[config.mk]
export PLATFORM = ihp-sg13g2
export DESIGN_NAME = npu
export DESIGN_NICKNAME = d
export VERILOG_FILES = /design/src/rtl/npu.sv
export SDC_FILE = /design/constraint.sdc
export NUM_CORES = 2
export LEC_CHECK = 0
export BUFFER_PORTS_ARGS = -buffer_cell sg13g2_buf_2
export CAP_MARGIN = 25
export CORE_ASPECT_RATIO = 1.2
export CORE_MARGIN = 20
export CORE_UTILIZATION = 45
export DETAILED_ROUTE_END_ITERATION = 12
export PLACE_DENSITY = 0.6
export SLEW_MARGIN = 30
export SYNTH_ARGS = -nofsm -noshare
export SYNTH_HDL_FRONTEND = slang
export SYNTH_SLANG_ARGS = --single-unit
[constraint.sdc]
create_clock -name CLK -period 14.6 [get_ports CLK]
set_input_delay 0.73 -clock CLK [delete_from_list [all_inputs] [get_ports CLK]]
set_output_delay 0.73 -clock CLK [all_outputs]
set_load 0.03 [all_outputs]
[src/rtl/npu.sv]
// Single-neuron fixed-point MAC engine fed by config/input FIFOs and draining into an output FIFO.
// Q16.16 activations times Q8.8 weights, Q8.8 bias, optional ReLU, saturated to signed 32 bits.

module npu_fifo #(
   parameter int W     = 32,
   parameter int DEPTH = 16
) (
   input  logic         clk,
   input  logic         rst,
   input  logic         push,
   input  logic [W-1:0] push_data,
   input  logic         pop,
   output logic [W-1:0] head,
   output logic         full,
   output logic         empty
);
   localparam int AW = (DEPTH > 1) ? $clog2(DEPTH) : 1;

   logic [W-1:0]  mem [DEPTH];
   logic [AW-1:0] wr_ptr;
   logic [AW-1:0] rd_ptr;
   logic [AW:0]   count;
   logic [AW:0]   count_next;
   logic          do_push;
   logic          do_pop;

   assign do_push = push && !full;
   assign do_pop  = pop && !empty;
   assign head    = empty ? '0 : mem[rd_ptr];

   always_comb begin
      count_next = count;
      if (do_push && !do_pop)
         count_next = count + (AW+1)'(1);
      else if (!do_push && do_pop)
         count_next = count - (AW+1)'(1);
   end

   always_ff @(posedge clk) begin
      if (do_push)
         mem[wr_ptr] <= push_data;
   end

   always_ff @(posedge clk) begin
      if (rst) begin
         wr_ptr <= '0;
         rd_ptr <= '0;
         count  <= '0;
         full   <= 1'b0;
         empty  <= 1'b1;
      end else begin
         if (do_push)
            wr_ptr <= wr_ptr + AW'(1);
         if (do_pop)
            rd_ptr <= rd_ptr + AW'(1);
         count <= count_next;
         full  <= (count_next == (AW+1)'(DEPTH));
         empty <= (count_next == '0);
      end
   end
endmodule

module npu #(
   parameter int FIFO_DEPTH = 16,
   parameter int MAX_INPUTS = 16
) (
   input  logic        CLK,
   input  logic        RST,
   input  logic [31:0] npu_input_data,
   input  logic        npu_input_fifo_write_enable,
   input  logic [25:0] npu_config_data,
   input  logic        npu_config_fifo_write_enable,
   input  logic        npu_output_fifo_read_enable,
   output logic [31:0] npu_output_data,
   output logic        npu_output_fifo_empty,
   output logic        npu_input_fifo_full,
   output logic        npu_config_fifo_full
);
   localparam int IW = (MAX_INPUTS > 1) ? $clog2(MAX_INPUTS) : 1;

   localparam logic [1:0] S_IDLE   = 2'd0;
   localparam logic [1:0] S_ACC    = 2'd1;
   localparam logic [1:0] S_FINISH = 2'd2;
   localparam logic [1:0] S_WRITE  = 2'd3;

   logic [1:0]         state;
   logic signed [15:0] weight [MAX_INPUTS];
   logic               configured;
   logic [4:0]         n;
   logic signed [15:0] bias;
   logic               relu;
   logic signed [51:0] acc;
   logic [4:0]         k;
   logic [31:0]        result;

   logic [25:0] cfg_head;
   logic        cfg_empty;
   logic        cfg_pop;
   logic [31:0] in_head;
   logic        in_empty;
   logic        in_pop;
   logic        out_full;
   logic        out_push;

   npu_fifo #(.W(26), .DEPTH(FIFO_DEPTH)) u_cfg_fifo (
      .clk       (CLK),
      .rst       (RST),
      .push      (npu_config_fifo_write_enable),
      .push_data (npu_config_data),
      .pop       (cfg_pop),
      .head      (cfg_head),
      .full      (npu_config_fifo_full),
      .empty     (cfg_empty)
   );

   npu_fifo #(.W(32), .DEPTH(FIFO_DEPTH)) u_in_fifo (
      .clk       (CLK),
      .rst       (RST),
      .push      (npu_input_fifo_write_enable),
      .push_data (npu_input_data),
      .pop       (in_pop),
      .head      (in_head),
      .full      (npu_input_fifo_full),
      .empty     (in_empty)
   );

   npu_fifo #(.W(32), .DEPTH(FIFO_DEPTH)) u_out_fifo (
      .clk       (CLK),
      .rst       (RST),
      .push      (out_push),
      .push_data (result),
      .pop       (npu_output_fifo_read_enable),
      .head      (npu_output_data),
      .full      (out_full),
      .empty     (npu_output_fifo_empty)
   );

   assign cfg_pop  = (state == S_IDLE) && !cfg_empty;
   assign in_pop   = (state == S_ACC) && !in_empty;
   assign out_push = (state == S_WRITE) && !out_full;

   // Config field decode
   logic [1:0]    cfg_op;
   logic [IW-1:0] widx;
   logic          n_valid;
   logic          cfg_unused;

   assign cfg_op     = cfg_head[25:24];
   assign widx       = IW'(32'(cfg_head[19:16]) % MAX_INPUTS);
   assign n_valid    = (cfg_head[4:0] != 5'd0) && (32'(cfg_head[4:0]) <= MAX_INPUTS);
   assign cfg_unused = ^cfg_head[6:5];

   // Multiply-accumulate datapath
   logic signed [47:0] x_ext;
   logic signed [47:0] w_ext;
   logic signed [47:0] prod;
   logic signed [51:0] acc_next;
   logic signed [15:0] w_sel;

   assign w_sel    = weight[k[IW-1:0]];
   assign x_ext    = $signed({{16{in_head[31]}}, in_head});
   assign w_ext    = $signed({{32{w_sel[15]}}, w_sel});
   assign prod     = x_ext * w_ext;
   assign acc_next = acc + $signed({{4{prod[47]}}, prod});

   // Rescale to Q16.16, add bias, saturate, optional ReLU
   logic signed [52:0] sum;
   logic [31:0]        r_final;

   always_comb begin
      sum = $signed({{9{acc[51]}}, acc[51:8]}) + $signed({{29{bias[15]}}, bias, 8'b0});
      if (sum[52:31] == {22{sum[52]}})
         r_final = sum[31:0];
      else
         r_final = sum[52] ? 32'h8000_0000 : 32'h7FFF_FFFF;
      if (relu && r_final[31])
         r_final = '0;
   end

   always_ff @(posedge CLK) begin
      if (RST) begin
         state      <= S_IDLE;
         configured <= 1'b0;
         n          <= '0;
         bias       <= '0;
         relu       <= 1'b0;
         acc        <= '0;
         k          <= '0;
         result     <= '0;
         for (int i = 0; i < MAX_INPUTS; i++)
            weight[i] <= '0;
      end else begin
         case (state)
            S_IDLE: begin
               if (!cfg_empty) begin
                  if (cfg_op == 2'b01) begin
                     weight[widx] <= $signed(cfg_head[15:0]);
                  end else if (cfg_op == 2'b10) begin
                     n          <= cfg_head[4:0];
                     relu       <= cfg_head[7];
                     bias       <= $signed(cfg_head[23:8]);
                     configured <= n_valid;
                  end
               end else if (configured && !in_empty) begin
                  acc   <= '0;
                  k     <= '0;
                  state <= S_ACC;
               end
            end
            S_ACC: begin
               if (!in_empty) begin
                  acc <= acc_next;
                  k   <= k + 5'd1;
                  if (k + 5'd1 == n)
                     state <= S_FINISH;
               end
            end
            S_FINISH: begin
               result <= r_final;
               state  <= S_WRITE;
            end
            default: begin
               if (!out_full)
                  state <= S_IDLE;
            end
         endcase
      end
   end
endmodule

Word-level counts from Yosys, hierarchy flattened:

Memories as Yosys holds them, arrays and structs flattened. A register that Yosys moved wholly into a read port is not among the register bits.
Index checks and enable logic that the tools add are counted.

* add/subtract/negate cells: 15
* multiply operators: 1
* magnitude comparators: 1
* equality and inequality tests: 15
* multiplexer cells: 50
* bitwise operators: 2
* reductions and logical operators: 40

Operators by type and width (number)
* 32-bit 2-to-1 mux: 5
* 52-bit 2-to-1 mux: 3
* 52-bit one-hot mux with 2 select lines: 1
* 52-bit by 48-bit adder with 52-bit output: 1
* 32-bit by 16-bit multiplier with 48-bit output: 1
* 44-bit by 24-bit adder with 45-bit output: 1
* 5-bit 2-to-1 mux: 9
* 4-bit 2-to-1 mux: 9
* 26-bit 2-to-1 mux: 1
* 4-bit by 1-bit adder with 4-bit output, second input constant: 6
* 21-bit equality test: 1
* 5-bit by 1-bit adder with 5-bit output, second input constant: 4
* 1-bit logical AND: 18
* 16-bit 2-to-1 mux: 1
* 16-bit OR reduction: 1
* 5-bit equality test, second input constant: 3
* 5-bit logical NOT: 3
* 5-bit by 1-bit subtractor with 5-bit output, second input constant: 3
* 1-bit 2-to-1 mux: 14
* 1-bit logical NOT: 12
* 2-bit 2-to-1 mux: 5
* 5-bit one-hot mux with 2 select lines: 1
* 4-bit AND reduction: 2
* 2-bit equality test, second input constant: 3
* 12 further kinds: 16

* register bits: 159
* memory bits (writable): 1696
* memories: 4

Memories
* u_in_fifo.mem: words 16, width 32, read ports 1, clocked after Yosys merged registers in 1, write ports 1, line 19 `logic [W-1:0] mem [DEPTH];`
* u_out_fifo.mem: words 16, width 32, read ports 1, clocked after Yosys merged registers in 1, write ports 1, line 19
* u_cfg_fifo.mem: words 16, width 26, read ports 1, clocked after Yosys merged registers in 1, write ports 1, line 19
* weight: words 16, width 16, read ports 1, clocked after Yosys merged registers in 1, write ports 16, line 87 `logic signed [15:0] weight [MAX_INPUTS];`

Longest topological paths before layout:

* depth in word-level cells: 9
* depth in mapped cells: 54

Cells and area by module:

From an unflattened synthesis, not the netlist that was laid out.

* cells, all modules: 12501
* area, all modules: 222141.7 µm²

By module, submodules not included
* npu: times used 1, cells an instance 7858, area an instance 94312.5 µm², seq. area each 18321.8 µm²
* npu_fifo at u_out_fifo: times used 1, cells an instance 1748, area an instance 45704.1 µm², seq. area each 26013.1 µm²
* npu_fifo at u_in_fifo: times used 1, cells an instance 1587, area an instance 45227.5 µm², seq. area each 26013.1 µm²
* npu_fifo at u_cfg_fifo: times used 1, cells an instance 1308, area an instance 36897.7 µm², seq. area each 21310.1 µm²

Worst setup path before layout:

OpenSTA, ideal clock, no wires.

* path type: register to register
* from: register with a tool-made name
* to: register acc[51]
* arrival time: 5.449 ns
* required time: 14.474 ns
* slack: 9.025 ns
* stages on the path, launching flop included: 51
* path buffers: 11
* period minus slack after synthesis: 5.575 ns
* cell sequence: dfrbpq_1 buf_16 buf_4 mux2_1 mux4_1 a22oi_1 buf_4 buf_8 nand2b_1 xor2_1 xnor2_1 buf_2 o21ai_1 a221oi_1 xor2_1 xor2_1 xnor2_1 xnor2_1 [... 15 more ...] buf_4 o21ai_1 a22oi_1 o21ai_1 buf_4 a21oi_2 o21ai_1 a21oi_2 o21ai_1 a21oi_1 o21ai_1 buf_8 nand4_1 a22oi_1 a21o_2 and3_1 o21ai_1 a21oi_1

RTL lines
* to (signal assigned): line 212 `acc <= acc_next;`
* to (decl): line 92 `logic signed [51:0] acc;`

==> results.md <==
* Run status: finished clean
* GP Congestion at 0.513
* CTS Buf Count at 308
* Initial Utilization at 45.2%
* Top-area cell type share of the netlist area at around 42%
* Nets at 13600
* CTS max path bufs at 4
* Starting DRT DRC Count at 5398
* Clk slew on worst S/H paths at 0.02 ns
* Antenna Cells at 0
* Most frequent cell after synthesis: dfrbpq_1
* Die height at 799 um
* Vias per inst at 6.47
* Slew HR at approximately two fifths
* Post-synth cell types at 42
* GR Util All Layers at 10.8%
* Critical path data arrival time at 9.03 ns
* Drt first pass iters at 5
* Required @ worst endpoint at 14.91 ns
* Util after Layout at about half
* DRC violations left at 0
* Max-Cap Viols at 0
* Hold_buf cts at 0
* CORE AREA at 478000 sq um
* Post-layout min period at 8.72 ns
* Register area at 91700 sq um
* Final antenna-violating net count at 0
* Critical Path Start Type: flip-flop
* Yosys warning count at 1
* Max-fanout violation count at 0
* Final Cycle Share at 59.7%
* Post-Syn Instances at 11800
* Worst hold start: weight[8][9]
* Leak at between 15000 and 20000 nW
* Post-synthesis register bit count at around 1900
* Kind of critical path: reg -> reg
* Largest net degree at the start of global routing at 9
* Synth cell count leaders: dfrbpq_1, mux2_1, buf_1
* CP peak stage delay at roughly 0.4 ns
* Fill cell count at between 20000 and 30000
* CP Max Fanout at 8
* First-pass GRT wire length at 693000 um
* Post-CTS Resized at 0
* Share of cells above drive strength 1 at 3.43%
* Post-route setup TNS at 0 ns
* RSZ-0062 raised after global routing: no
* Post-Syn Area at 216000 sq um
* TritonCTS clock tree: built
* Main synth FF type: dfrbpq_1
* Core Rows at 200
* HP Class: reg -> reg
* # port buffers at 97
* Vias in the first global route at 88900
* Postcts setup bufs at 0
* Die footprint at 538000 sq um
* Initial antenna violation count at 3
* Remaining global-route overflow at 0
* Most area-consuming cells after synthesis: dfrbpq_1, mux2_1, mux4_1, xnor2_1, buf_1
* Clock sink count at ~1900
* Fmax at 115 MHz
* Final setup fails at 0
* Critical Path Most Common Cell: o21ai_1
* DR vias at 87800
* Worst-skew pair later-pin latency at 0.45 ns
* Final number of hold-violating endpoints at 0
* Clk_skew at 0.0255 ns
* Final Max Tran Viols at 0
* Tightest Pin Transition at ~1.5 ns
* Top cell type by total area after synthesis: dfrbpq_1
* # IOs at 98
* Total Wirelength at approximately 470000 um
* Detailed Place HPWL at 368000 um
* H-tree levels at 6
* WHS at 0.293 ns
* Power Density at 60.8 nW/um^2
* Tap Count at 0
* Maximum vdd drop at 2.97 mV
* Mean Syn Cell Area at approximately 18 sq um
* Area Overhead vs Synth at 10.6%
* Crit. End Element: flip-flop
* CP max-delay cell: buf_1
* CTS root buffer: buf_16
* WL/cell at approximately 35 um
* Chip width at 673 um
* Seq/Total Area, Yosys at a little over two fifths
* Area occupied by multi-input gates at 110000 sq um
state kept, by name, summed over array words and instances, names as in the netlist, 5 cells and up, named ones only:
register	cells
weight	256
u_out_fifo.mem	512
u_in_fifo.mem	512
result	32
k	5
u_out_fifo.count	5
acc	52
n	5
u_cfg_fifo.mem	416
bias	16
u_cfg_fifo.count	5
u_in_fifo.count	5
worst max-delay path, delay by kind of cell (launching register included):
family | cells | cell delay [ns]
AO/OA/AOI/OAI | 30 | 4.76
flip-flops | 1 | 0.29
buffers and inverters | 6 | 1.96
multiplexers | 2 | 0.64
XOR/XNOR | 2 | 0.28
AND/OR/NAND/NOR | 4 | 0.61
cells in the final DEF, fill, tap and decap left out, types with 147 or more instances in the layout:
cell,n
nor2_1,791
a22oi_1,220
nor2b_1,325
mux4_1,466
o21ai_1,703
xnor2_1,863
a21o_1,201
nand3_1,182
nand2_1,977
tiehi,1871
buf_16,329
inv_1,147
xor2_1,286
mux2_1,1780
buf_1,1025
a21oi_1,460
dfrbpq_1,1871
nand2b_1,181
and2_1,183
metrics by stage:
| step | instance area, sq um | setup slack (ns) | total power [W] | instances |
|---|---|---|---|---|
| finish | 239000 | 5.88 | 0.0145 | 13600 |
| global route | 239000 | 5.30 | 0.0150 | 13600 |
| CTS | 239000 | 5.97 | 0.0146 | 13600 |
| detailed placement | 224000 | 5.95 | 0.00962 | 13200 |
| global placement | 224000 | 6.04 | 0.00958 | 13200 |
| floorplan | 230000 | 9.02 | 0.00912 | 13600 |
layer usage:
layer / vias up / wire, um / GRT usage (%)
Metal2: 41000 / 243000 / 26.3
Metal4: 64 / 27100 / 1.08
Metal3: 2683 / 200000 / 17.0
Metal1: 44000 / - / -
Metal5: - / 649 / 0.0162
layout make-up:
cell class,instances,area share [%]
Tie cell,1871,5.68
Sequential cell,1871,38.3
Timing Repair Buffer,1122,3.48
Clock inverter,2,0.00758
Clock buffer,330,6.25
Inverter,149,0.342
Multi-Input combinational cell,8225,45.9
logic make-up after synthesis:
family / Yosys count / share of synthesized area (%)
simple gates: 3148 / 12.1
mux: 2246 / 23.1
flops: 1871 / 42.4
compound gates: 1682 / 7.82
buf+inv: 1660 / 6.80
xor+xnor: 1149 / 7.71
other cells: 1 / 0.00336
where the power goes:
part	internal (W)	switching, W
Combinational	0.000847	0.00113
Clock	0.00328	0.00167
Sequential	0.00745	0.000149
Total	0.0116	0.00294
worst paths after layout:
check                                     to  slack [ns]  cells after the start
worst min register to register  weight[8][9]        0.29                      2
worst max register to register       acc[51]        5.88                     44
worst min-delay path            weight[8][9]        0.29                      2
worst max-delay path                 acc[51]        5.88                     44
(Power assumes the default switching activity.)
